==> config.mk <==
export PLATFORM = asap7
export DESIGN_NAME = multicycle_control_fsm
export DESIGN_NICKNAME = d
export VERILOG_FILES = /design/src/rtl/multicycle_control_fsm.sv
export SDC_FILE = /design/constraint.sdc
export NUM_CORES = 1
export LEC_CHECK = 0
export ABC_AREA = 0
export BUFFER_PORTS_ARGS = -buffer_cell BUFx2_ASAP7_75t_R
export CORE_MARGIN = 0.5
export CORE_UTILIZATION = 40
export CORNER = TC
export DETAILED_ROUTE_END_ITERATION = 8
export GPL_ROUTABILITY_DRIVEN = 0
export MAX_ROUTING_LAYER = M5
export PLACE_DENSITY = 0.64
export REMOVE_ABC_BUFFERS = 1
export SLEW_MARGIN = 25
export SYNTH_ARGS = -nofsm -noshare
export SYNTH_HDL_FRONTEND = slang
export SYNTH_SLANG_ARGS = --single-unit
==> constraint.sdc <==
# times in ps, capacitances in fF
create_clock -name clk -period 415 [get_ports clk]
set_input_delay 20.75 -clock clk [delete_from_list [all_inputs] [get_ports clk]]
set_output_delay 20.75 -clock clk [all_outputs]
set_load 5 [all_outputs]
==> src/rtl/multicycle_control_fsm.sv <==
// Multi-cycle instruction sequencer: FETCH/DECODE/EXEC/MEM/WB with imem/dmem handshakes,
// per-unit clock-gate enables, retired-instruction counter and a sticky trap flag.
module multicycle_control_fsm #(
    parameter int CNT_W       = 32,
    parameter int MEM_TIMEOUT = 16,
    parameter bit ENABLE_JAL  = 1'b1
) (
    input  logic             clk,
    input  logic             rst_n,
    input  logic [6:0]       opcode,
    input  logic             zero_flag,
    input  logic             stall_i,
    input  logic             imem_ready,
    input  logic             dmem_ready,
    input  logic             trap_clr,
    output logic             imem_req,
    output logic             dmem_req,
    output logic             ir_write,
    output logic             pc_write,
    output logic [1:0]       pc_src,
    output logic             reg_write,
    output logic             alu_src_b,
    output logic [1:0]       alu_op,
    output logic             mem_read,
    output logic             mem_write,
    output logic [1:0]       mem_to_reg,
    output logic             cg_en_alu,
    output logic             cg_en_rf,
    output logic             cg_en_dmem,
    output logic             illegal_instr,
    output logic [CNT_W-1:0] instret,
    output logic [2:0]       state_o
);
    // state  | meaning
    // FETCH  | imem request outstanding, IR/PC load on imem_ready
    // DECODE | latch opcode, read operands, screen illegal opcodes
    // EXEC   | ALU operation; branches resolve and retire here
    // MEM    | dmem request outstanding (LW/SW)
    // WB     | register write-back, JAL PC update
    // TRAP   | sticky illegal/timeout state, left only via trap_clr
    typedef enum logic [2:0] {
        ST_FETCH  = 3'd0,
        ST_DECODE = 3'd1,
        ST_EXEC   = 3'd2,
        ST_MEM    = 3'd3,
        ST_WB     = 3'd4,
        ST_TRAP   = 3'd5
    } state_t;

    typedef struct packed {
        logic       imem_req;
        logic       dmem_req;
        logic       br_pc;
        logic       wb_pc;
        logic [1:0] pc_src;
        logic       reg_write;
        logic       alu_src_b;
        logic [1:0] alu_op;
        logic       mem_read;
        logic       mem_write;
        logic [1:0] mem_to_reg;
        logic       cg_alu;
        logic       cg_rf;
        logic       cg_dmem;
        logic       illegal;
    } ctrl_t;

    localparam logic [6:0] OP_R   = 7'b0110011;
    localparam logic [6:0] OP_I   = 7'b0010011;
    localparam logic [6:0] OP_LW  = 7'b0000011;
    localparam logic [6:0] OP_SW  = 7'b0100011;
    localparam logic [6:0] OP_BR  = 7'b1100011;
    localparam logic [6:0] OP_LUI = 7'b0110111;
    localparam logic [6:0] OP_JAL = 7'b1101111;

    localparam int            TO_W   = $clog2(MEM_TIMEOUT);
    localparam logic [TO_W-1:0] TO_LIM = TO_W'(MEM_TIMEOUT - 1);

    function automatic logic is_legal(input logic [6:0] op);
        logic ok;
        ok = 1'b0;
        case (op)
            OP_R, OP_I, OP_LW, OP_SW, OP_BR, OP_LUI: ok = 1'b1;
            OP_JAL:                                  ok = ENABLE_JAL;
            default:                                 ok = 1'b0;
        endcase
        return ok;
    endfunction

    function automatic ctrl_t decode(input state_t s, input logic [6:0] op);
        ctrl_t c;
        c = '0;
        case (s)
            ST_FETCH:  c.imem_req = 1'b1;
            ST_DECODE: c.cg_rf = 1'b1;
            ST_EXEC: begin
                c.cg_alu = 1'b1;
                case (op)
                    OP_R:         c.alu_op = 2'b10;
                    OP_I:         begin c.alu_src_b = 1'b1; c.alu_op = 2'b10; end
                    OP_LW, OP_SW: c.alu_src_b = 1'b1;
                    OP_BR:        begin c.alu_op = 2'b01; c.br_pc = 1'b1; c.pc_src = 2'b01; end
                    OP_LUI:       begin c.alu_src_b = 1'b1; c.alu_op = 2'b11; end
                    default:      c.alu_op = 2'b00;
                endcase
            end
            ST_MEM: begin
                c.dmem_req  = 1'b1;
                c.cg_dmem   = 1'b1;
                c.mem_read  = (op == OP_LW);
                c.mem_write = (op == OP_SW);
            end
            ST_WB: begin
                c.reg_write = 1'b1;
                c.cg_rf     = 1'b1;
                if (op == OP_LW) c.mem_to_reg = 2'b01;
                if (op == OP_JAL) begin
                    c.mem_to_reg = 2'b10;
                    c.wb_pc      = 1'b1;
                    c.pc_src     = 2'b10;
                end
            end
            ST_TRAP: c.illegal = 1'b1;
            default: c = '0;
        endcase
        return c;
    endfunction

    state_t           state_q, state_d;
    logic [6:0]       opc_q, opc_d;
    logic [TO_W-1:0]  to_q, to_d;
    logic [CNT_W-1:0] instret_q, instret_d;
    ctrl_t            ctrl_q;

    always_comb begin
        state_d   = state_q;
        opc_d     = opc_q;
        to_d      = to_q;
        instret_d = instret_q;
        if (!stall_i) begin
            case (state_q)
                ST_FETCH: begin
                    // The cycle straight out of reset has no request yet, so it neither waits nor hands off.
                    if (ctrl_q.imem_req) begin
                        if (imem_ready)          state_d = ST_DECODE;
                        else if (to_q == TO_LIM) state_d = ST_TRAP;
                        else                     to_d    = to_q + 1'b1;
                    end
                end
                ST_DECODE: begin
                    opc_d   = opcode;
                    state_d = is_legal(opcode) ? ST_EXEC : ST_TRAP;
                end
                ST_EXEC: begin
                    case (opc_q)
                        OP_LW, OP_SW: state_d = ST_MEM;
                        OP_BR: begin
                            state_d   = ST_FETCH;
                            instret_d = instret_q + 1'b1;
                        end
                        default:      state_d = ST_WB;
                    endcase
                end
                ST_MEM: begin
                    if (dmem_ready) begin
                        if (opc_q == OP_LW) begin
                            state_d = ST_WB;
                        end else begin
                            state_d   = ST_FETCH;
                            instret_d = instret_q + 1'b1;
                        end
                    end else if (to_q == TO_LIM) begin
                        state_d = ST_TRAP;
                    end else begin
                        to_d = to_q + 1'b1;
                    end
                end
                ST_WB: begin
                    state_d   = ST_FETCH;
                    instret_d = instret_q + 1'b1;
                end
                ST_TRAP: if (trap_clr) state_d = ST_FETCH;
                default: state_d = ST_FETCH;
            endcase
            if (state_d != state_q) to_d = '0;
        end
    end

    // Controls are registered from the next state so they line up with state_q and reset to 0.
    always_ff @(posedge clk or negedge rst_n) begin
        if (!rst_n) begin
            state_q   <= ST_FETCH;
            opc_q     <= '0;
            to_q      <= '0;
            instret_q <= '0;
            ctrl_q    <= '0;
        end else begin
            state_q   <= state_d;
            opc_q     <= opc_d;
            to_q      <= to_d;
            instret_q <= instret_d;
            if (!stall_i) ctrl_q <= decode(state_d, opc_d);
        end
    end

    assign imem_req      = ctrl_q.imem_req;
    assign dmem_req      = ctrl_q.dmem_req;
    assign ir_write      = ctrl_q.imem_req & imem_ready & ~stall_i;
    assign pc_write      = ~stall_i & ((ctrl_q.imem_req & imem_ready) |
                                       (ctrl_q.br_pc & zero_flag) | ctrl_q.wb_pc);
    assign pc_src        = ctrl_q.pc_src;
    assign reg_write     = ctrl_q.reg_write & ~stall_i;
    assign alu_src_b     = ctrl_q.alu_src_b;
    assign alu_op        = ctrl_q.alu_op;
    assign mem_read      = ctrl_q.mem_read;
    assign mem_write     = ctrl_q.mem_write;
    assign mem_to_reg    = ctrl_q.mem_to_reg;
    assign cg_en_alu     = ctrl_q.cg_alu & ~stall_i;
    assign cg_en_rf      = ctrl_q.cg_rf & ~stall_i;
    assign cg_en_dmem    = ctrl_q.cg_dmem & ~stall_i;
    assign illegal_instr = ctrl_q.illegal;
    assign instret       = instret_q;
    assign state_o       = state_q;

endmodule
==> results.md, run 1 <==
- The flow ran to the end, and the final reports show no timing, DRC or antenna violations.
- The data arrival time of the critical path is ~420 ps.
- The routed length on M3 is ~460 µm.
- Global routing consumed, on the M4 layer, under 10% of the routing resources.
- The clock input transition at the sequential cells of the worst setup and hold paths is just over 20 ps.
- In the global route stage, M2 resource usage came out at 20.2%.
- For this run, the slowest stage of the critical path takes slightly below 100 ps.
- In this run the count of I/O pins placed on the die edge is between 60 and 70.
- The H-tree depth is 3.
- The worst-case hold path end point is opc_q[3].
- Buffers inserted to repair hold after CTS numbered 6.
- After detailed routing, the total wire length is 965 µm.
- The startpoint identified for the worst register-to-register timing path is state_o[2].
- In the global route stage, M3 resource usage came out at between 10% and 20%.
- Summing all placed instances gives a cell area of approximately 58 µm².
- Once layout is complete, the utilization of the core stands at around half.
- The final routed wire length divided by cell count is approximately 1.7 µm.
- After synthesis the netlist holds a flip-flop and latch count of 60.
- The sequential cell area fraction in the yosys report is between 40% and 50%.
- The internal power of the cells totals 346 µW.
- The depth of the worst register-to-register path is 7.
- The leakage power of the design is ~0.04 µW.
- For this design the total switching power over the nets is 231 µW.
- The die is around 12 µm wide.
- The clock period could shrink to around 380 ps.
- The most congested layer reported by global routing is M2.
- The flip-flop count of the largest register, all copies and words added is 32.
- The count of final hold-check violations is 0.
- The root buffer selected by CTS is BUFx4_ASAP7_75t_R.
- The kind of critical path is flop to flop.
- The design draws just under 600 µW.
- The worst hold path begins at opcode[3].
- In the routed layout, each cell is associated on average with a via count of ~6.3.
- In the final routing, the length of wire on M2 measures roughly 400 µm.
- The cell area after technology mapping is between 40 and 50 µm².
- Setup repair after global routing left no endpoint under its margin.
- The full die area is approximately 150 µm².
- The standard-cell row count is 41.
- The routed design uses ~72 µm of M4 wire.
- Once the floorplan was initialized, standard cells occupied approximately two fifths of the core.
- The post-CTS setup buffer count is 0.
- The worst register-to-register path ends at instret[29].
- TritonCTS built the clock tree.
- The number of optimization iterations in the first detailed-route pass is 4.
- The ratio of cells with drive above 1 in the final layout is roughly a third.
- Measured along the y axis, the die boundary spans 12.1 µm.
- The type of element launching the critical path is a flop.
- In this run, post-CTS repair resized a total of 0 instances.
- For the pin with the worst max-slew slack, the measured transition is between 150 and 200 ps.
- The number of setup violations in the final report is 0.
- The share of total power in the clock network is a little under a quarter.
- In this run the deepest clock path goes through 2 buffers.
- The global-route congestion overflow total is 0.
- After detailed routing, the number of remaining DRC violations is 0.
- The count of yosys warnings during synthesis is 1.
- The maximum fanout encountered on the critical timing path is 13.
- For this block, the via count after detailed routing is around 3500.
- The final hold slack is between 6 and 7 ps.
- The clock insertion delay at the later pin of the skew report is approximately 63 ps.
- After legalization and detailed placement, the total HPWL measured roughly 730 µm.
- The switching share of power is 40.0%.
- The tightest min-delay check is of the input port to flop type.
- The number of global-route vias before repair is approximately 3400.
- The worst-case register-to-register setup slack is roughly 35 ps.
- Across the run, the number of max-cap violations was 0.
- Walking the worst path, the cells encountered are NAND2x2 > NOR2x1 > AO221x1 > AO211x2 > OR3x1 > OR4x1 > XNOR2x1.
- Each instance of the synthesized netlist takes up on average between 0.1 and 0.15 µm².
- The summed area of non-filler cells in the final layout is 60.5 µm².
- Measured against its own limit, the worst slew margin works out to between 40% and 50%.
- The area of the core is around 120 µm².
- Among all stages on the critical path, the largest delay is contributed by DFFASRHQNx1_ASAP7_75t_R.
- Static timing analysis puts the maximum clock frequency at ~2600 MHz.
- The synthesized instance count is between 300 and 400.
- The number of fill cells in the layout is 673.
- The layout-stage area growth over the synthesis result is 22.2%.
- The final number of max-transition violations is 0.
- In the final design database the tool counted between 400 and 500 nets.
- The number of DRC violations after detailed-routing iteration 0 is about 110.
- Across the VDD grid, the largest voltage drop is 4110 µV.
- The part of the power in combinational logic is between 30% and 40%.
- In this run the remaining antenna-violating nets after routing total 0.
- The total power per unit cell area is between 9000 and 10000 nW/µm².
- During placement, the flow inserted port buffers numbering 66.
- The total negative setup slack is 0 ps.
- The clock buffer count from CTS is 9.
- The CTS sink count is 60.
- The data required time at the worst endpoint is around 460 ps.
- Of the available clock period, the critical path in the final layout requires roughly 92%.
- Clock skew on the completed layout was measured at between 4 and 5 ps.
- The type of destination of the critical path is a flop.
- The repair_antennas step left the layout with diodes totalling 0.
- The first global-routing pass estimated roughly 1600 µm of wire.
- Entering global routing, the biggest net connects 35 pins.
- The worst hold path passes through 4 cells.
- Per report_power, the sequential group accounts for between 30% and 40% of the total.
- The number of library cell types mapped by synthesis is 38.
- The global-route usage over all layers is roughly 11%.
## power groups by stage
stage	Combinational [µW]	Clock (µW)	Sequential [µW]
after floorplan	173	0	218
after detailed placement	219	0	224
after global routing	230	146	224
after global placement	217	0	224
after CTS	220	140	221
final	220	137	221
## layout make-up
cell class	instances	area, µm²	area share [%]
Tap cell	82	2.39	3.95
Clock inverter	2	0.175	0.289
Inverter	69	3.21	5.31
Multi-Input combinational cell	200	22.1	36.5
Sequential cell	60	22.7	37.6
Clock buffer	14	1.65	2.72
Tie cell	60	2.62	4.34
Timing Repair Buffer	76	5.58	9.24
## synth_stat cells, drive strengths merged
library cell / count / share of area [%]
AND2: 16 / 2.8
AND3: 13 / 2.3
AND4: 6 / 1.3
AND5: 2 / 0.47
AO21: 17 / 3.1
AO211: 1 / 0.47
AO22: 5 / 1.3
AO221: 7 / 2.1
AO32: 4 / 0.94
AOI211: 1 / 0.35
BUF: 15 / 2.9
DFFASRHQN: 60 / 46
INV: 69 / 6.5
NAND2: 12 / 2.2
NAND3: 2 / 0.65
NOR2: 13 / 2.3
OA21: 8 / 1.6
OA211: 2 / 0.47
OA22: 2 / 0.59
OA33: 1 / 0.29
OAI21: 5 / 1.2
OAI22: 1 / 0.29
OR2: 6 / 1.1
OR3: 22 / 3.9
OR4: 20 / 4.1
OR5: 5 / 1.2
TIEHI: 1 / 0.088
XNOR2: 29 / 9.6
## worst max path at each step
stage                           from           to  slack (ps)  depth (start not counted)
after CTS                 state_o[2]  instret[29]          39                          7
after global placement    state_o[2]  instret[29]          47                          7
after floorplan           state_o[1]  instret[31]          61                          7
after detailed placement  state_o[2]  instret[29]          37                          7
final                     state_o[2]  instret[29]          35                          7
after global routing      state_o[2]  instret[31]          26                          7
## critical path: cells and delay by family (launching register included)
| kind | cells | cell delay [ps] |
|---|---|---|
| xor+xnor | 1 | 15 |
| simple gates | 4 | 159 |
| compound gates | 2 | 84 |
| flops | 1 | 97 |
## metrics by stage
stage | worst slack, ps | std cells
6_report | 34.6 | 563
5_1_grt | 26.0 | 563
4_1_cts | 38.6 | 562
3_5_place_dp | 37.4 | 540
3_3_place_gp | 46.9 | 540
2_1_floorplan | 61.3 | 389
## layout by cell type, fill, tap and decap left out, types with 2 or more instances in the layout
master / count
OR3x1_ASAP7_75t_R: 22
XNOR2x2_ASAP7_75t_R: 23
AO21x1_ASAP7_75t_R: 13
BUFx10_ASAP7_75t_R: 2
AO221x1_ASAP7_75t_R: 7
XNOR2x1_ASAP7_75t_R: 6
AND4x1_ASAP7_75t_R: 5
OR5x1_ASAP7_75t_R: 5
INVx3_ASAP7_75t_R: 2
NOR2x1_ASAP7_75t_R: 13
AND5x1_ASAP7_75t_R: 2
NAND2x1_ASAP7_75t_R: 11
BUFx4_ASAP7_75t_R: 9
OA22x2_ASAP7_75t_R: 2
BUFx3_ASAP7_75t_R: 3
AO22x1_ASAP7_75t_R: 5
OA21x2_ASAP7_75t_R: 8
OR2x2_ASAP7_75t_R: 6
BUFx2_ASAP7_75t_R: 75
AO21x2_ASAP7_75t_R: 4
DFFASRHQNx1_ASAP7_75t_R: 60
AND2x2_ASAP7_75t_R: 16
INVx2_ASAP7_75t_R: 2
TIEHIx1_ASAP7_75t_R: 60
INVx4_ASAP7_75t_R: 3
AO32x1_ASAP7_75t_R: 4
OA211x2_ASAP7_75t_R: 2
OR4x1_ASAP7_75t_R: 20
INVx1_ASAP7_75t_R: 63
AND3x1_ASAP7_75t_R: 13
OAI21x1_ASAP7_75t_R: 5
NAND3x1_ASAP7_75t_R: 2
## kinds of logic (layout without fill, tap and decap cells)
logic type / Yosys count / in the layout / share of synthesized area [%]
flip-flops: 60 / 60 / 45.9
AND/OR/NAND/NOR: 117 / 117 / 22.3
buffers and inverters: 84 / 161 / 9.34
XOR/XNOR: 29 / 29 / 9.57
other: 1 / 60 / 0.0884
AO/OA/AOI/OAI: 54 / 54 / 12.8
## routing by layer
layer,vias up,share of wire (%)
M1,1349,-
M2,1961,41
M3,187,48
M4,45,7.5
M5,0,3.4
M6,0,0
M7,-,0
(Power assumes the default switching activity.)
==> run 2, diff against run 1 <==
Settings changed: CELL_PAD_IN_SITES_DETAIL_PLACEMENT set to 0, CELL_PAD_IN_SITES_GLOBAL_PLACEMENT set to 1, MAX_ROUTING_LAYER M5 to not set, PLACE_DENSITY 0.64 to 0.76.
==> run 2 against run 1 <==
Against the previous run: hold slack better by 0.97 ps; die area unchanged; sequential power hardly changed; global-route usage decreased by 2.7 points; cell count decreased by 0.18%; power increased by 0.83%; sequential cell count unchanged; clock-buffer cell count unchanged; critical path depth unchanged; clock power rose by 4%; wire length down 0.62%; maximum frequency increased by 1.4%; critical path type unchanged.
==> results.md, run 2 (synthesized netlist as in run 1, its figures left out) <==
- In the post-route analysis, the smallest setup slack over all paths is approximately 40 ps.
- The top achievable clock speed is 2670 MHz.
- The measured slew at the worst slew-check pin is about 210 ps.
- STA classifies the critical path endpoint as a flop.
- The detailed-route wire length is about 960 µm.
- The net switching power of the design is ~230 µW.
- In this run the tool buffered the top-level ports with 66 buffer cells.
- The multi-input combinational cell area is ~22 µm².
- The root buffer selected by CTS is BUFx4_ASAP7_75t_R.
- Summed over all nets, the half-perimeter wirelength after detailed placement is ~720 µm.
- The data arrival time of the critical path is about 420 ps.
- For the worst flop-to-flop path, the logic depth is 7.
- The die is 12.1 µm tall.
- After detailed routing, the number of vias per cell comes to 6.42.
- The total power per unit cell area is 9630 nW/µm².
- In this run, the combinational gates consume a little under two fifths of the power.
- For flop-to-flop paths, the worst setup slack is between 30 and 40 ps.
- Setup repair after global routing left no endpoint under its margin.
- Clock-pin slew was measured on the worst setup and hold paths at around 21 ps.
- The count of maximum capacitance violations is 0.
- The layout-stage area growth over the synthesis result is 22.2%.
- For the worst setup path, the data required time is between 400 and 500 ps.
- The flip-flop count of the largest register, all copies and words added is 32.
- Per report_power, the sequential group accounts for between 30% and 40% of the total.
- The clock passes through at most 2 buffers.
- The overall via count from detail_route is roughly 3600.
- Fill cells in the final layout number between 600 and 700.
- IR analysis of the VDD net gives a maximum drop of approximately 4000 µV.
- The count of nets left with antenna violations once routing finished came out at 0.
- The worst-case hold path end point is state_o[0].
- In this run the worst hold path is classified as input port to flop.
- The I/O pin total is 67.
- Prior to clock tree synthesis, the placed netlist has a worst setup slack of 41.7 ps.
- Setup violations remaining at the end of the flow were counted as 0.
- The share of total power in the clock network is between 20% and 30%.
- The worst setup path is launched from a flop.
- The tightest hold path in the finished design has a slack of 7.88 ps.
- The final routed wire length divided by cell count is 1.71 µm.
- The count of final hold-check violations was 0.
- The number of DRC violations after detailed-routing iteration 0 is between 80 and 90.
- The clock drives 60 sinks.
- After routing the design area is between 60 and 70 µm².
- The die width is ~12 µm.
- Counting instances, the worst hold path has a depth of 3.
- Entering global routing, the biggest net connects 46 pins.
- In this run the critical register-to-register path is captured at instret[17].
- The switching share of power is around two fifths.
- Across the whole layout, storage elements account for roughly 23 µm².
- The later pin in the worst-skew pair is clocked with a latency of around 60 ps.
- The leakage power of the design is ~0.040 µW.
- The standard-cell row count is just over 40.
- The design internal power is around 350 µW.
- The final clock period utilization by the worst path is about nine tenths.
- Summing all placed instances gives a cell area of between 50 and 60 µm².
- The startpoint identified for the worst hold timing path is stall_i.
- Buffers inserted during clock tree synthesis total 9.
- The worst max-slew margin expressed relative to the limit is about a third.
- The worst setup path is of the flop to flop kind.
- The global-route usage over all layers is around 8.3%.
- For this run, design rule violations remaining after detail routing come to 0.
- The maximum fanout encountered on the critical timing path is 13.
- TritonCTS built the clock tree.
- The first global-routing pass estimated roughly 1600 µm of wire.
- The flow ran to the end, and the final reports show no timing, DRC or antenna violations.
- The number of optimization iterations in the first detailed-route pass is 4.
- The starting density of the core is approximately 40%.
- The global-route congestion overflow total is 0.
- At the end of the flow the core is filled with cells to between 40% and 50%.
- The most common cell after layout, fill and taps aside is BUFx2_ASAP7_75t_R.
- In the final layout, the share of cells above drive strength 1 is between 30% and 40%.
- In this run the standard cell core region covers ~120 µm².
- The number of global-route vias before repair came to 3355.
- 0 antenna diodes ended up in the layout.
- The clock arrives with approximately 4.0 ps of skew.
- The launch instance of the worst register-to-register path is state_o[2].
- For the finished layout, the period the worst path requires is approximately 380 ps.
- The start point of the critical path is state_o[2].
- The H-tree was split into 3 levels.
- For this run, the post-layout net count is ~490.
- For the final routed database, the setup TNS stands at 0 ps.
- The full die area is around 150 µm².
- The final number of max-transition violations is 0.
- The top cell types in the final layout, fill and taps aside, are BUFx2_ASAP7_75t_R (73), INVx1_ASAP7_75t_R (63), DFFASRHQNx1_ASAP7_75t_R (60), TIEHIx1_ASAP7_75t_R (60), XNOR2x2_ASAP7_75t_R (23).
run 2: cell types whose count changed in the layout (fill, tap and decap cells not counted):
| cell | previous run | this run |
|---|---|---|
| INVx3_ASAP7_75t_R | 2 | 3 |
| INVx4_ASAP7_75t_R | 3 | 2 |
| BUFx2_ASAP7_75t_R | 75 | 73 |
| BUFx8_ASAP7_75t_R | 1 | 2 |
run 2: worst max-delay path, cell delays in order (launching register included):
cell and delay, ps:
DFFASRHQNx1_ASAP7_75t_R 97, NAND2x2_ASAP7_75t_R 40, NOR2x1_ASAP7_75t_R 21, AO221x1_ASAP7_75t_R 41, AO211x2_ASAP7_75t_R 45, OR4x1_ASAP7_75t_R 49
OR3x1_ASAP7_75t_R 32, XNOR2x2_ASAP7_75t_R 29
run 2: metal layers:
layer	track usage, %	vias up	wire length (µm)	share of wire [%]
M1	-	1347	-	-
M7	0	-	0	0
M3	15.1	200	446	47
M5	3.41	0	35	3.6
M2	20.3	2016	396	41
M4	2.48	45	81	8.4
M6	0	0	0	0
run 2: area by class of cell:
cell class              instances  share of cell area, %
multi-input cells             200                   36.5
clock buffers                  14                   2.89
tie cells                      60                   4.34
well taps                      82                   3.95
clock inverters                 2                  0.265
repair buffers                 75                   9.11
flip-flops and latches         60                   37.6
inverters                      69                   5.30
run 2: worst max-delay path by stage:
stage	end	slack, ps
after floorplan	instret[31]	61
after global placement	instret[29]	47
after detailed placement	instret[29]	42
after CTS	instret[29]	42
after global routing	instret[29]	30
final	instret[17]	40
run 2: timing repair:
| item | 4_1_cts | 5_1_grt |
|---|---|---|
| hold buffers | 6 | 0 |
| endpoints found under the hold margin | 9 | 0 |
| gates resized for setup | 0 | 0 |
| setup buffers | 0 | 0 |
run 2: through the flow:
| step | instances | total power, µW |
|---|---|---|
| final | 562 | 582 |
| after CTS | 562 | 586 |
| after global placement | 540 | 441 |
| after detailed placement | 540 | 443 |
| after floorplan | 389 | 391 |
| after global routing | 562 | 604 |
run 2: power by group through the flow:
| stage | clock network, µW | registers (µW) | logic [µW] |
|---|---|---|---|
| finish | 143 | 221 | 219 |
| CTS | 145 | 221 | 220 |
| global placement | 0 | 224 | 217 |
| floorplan | 0 | 218 | 173 |
| global route | 151 | 223 | 230 |
| detailed placement | 0 | 224 | 219 |
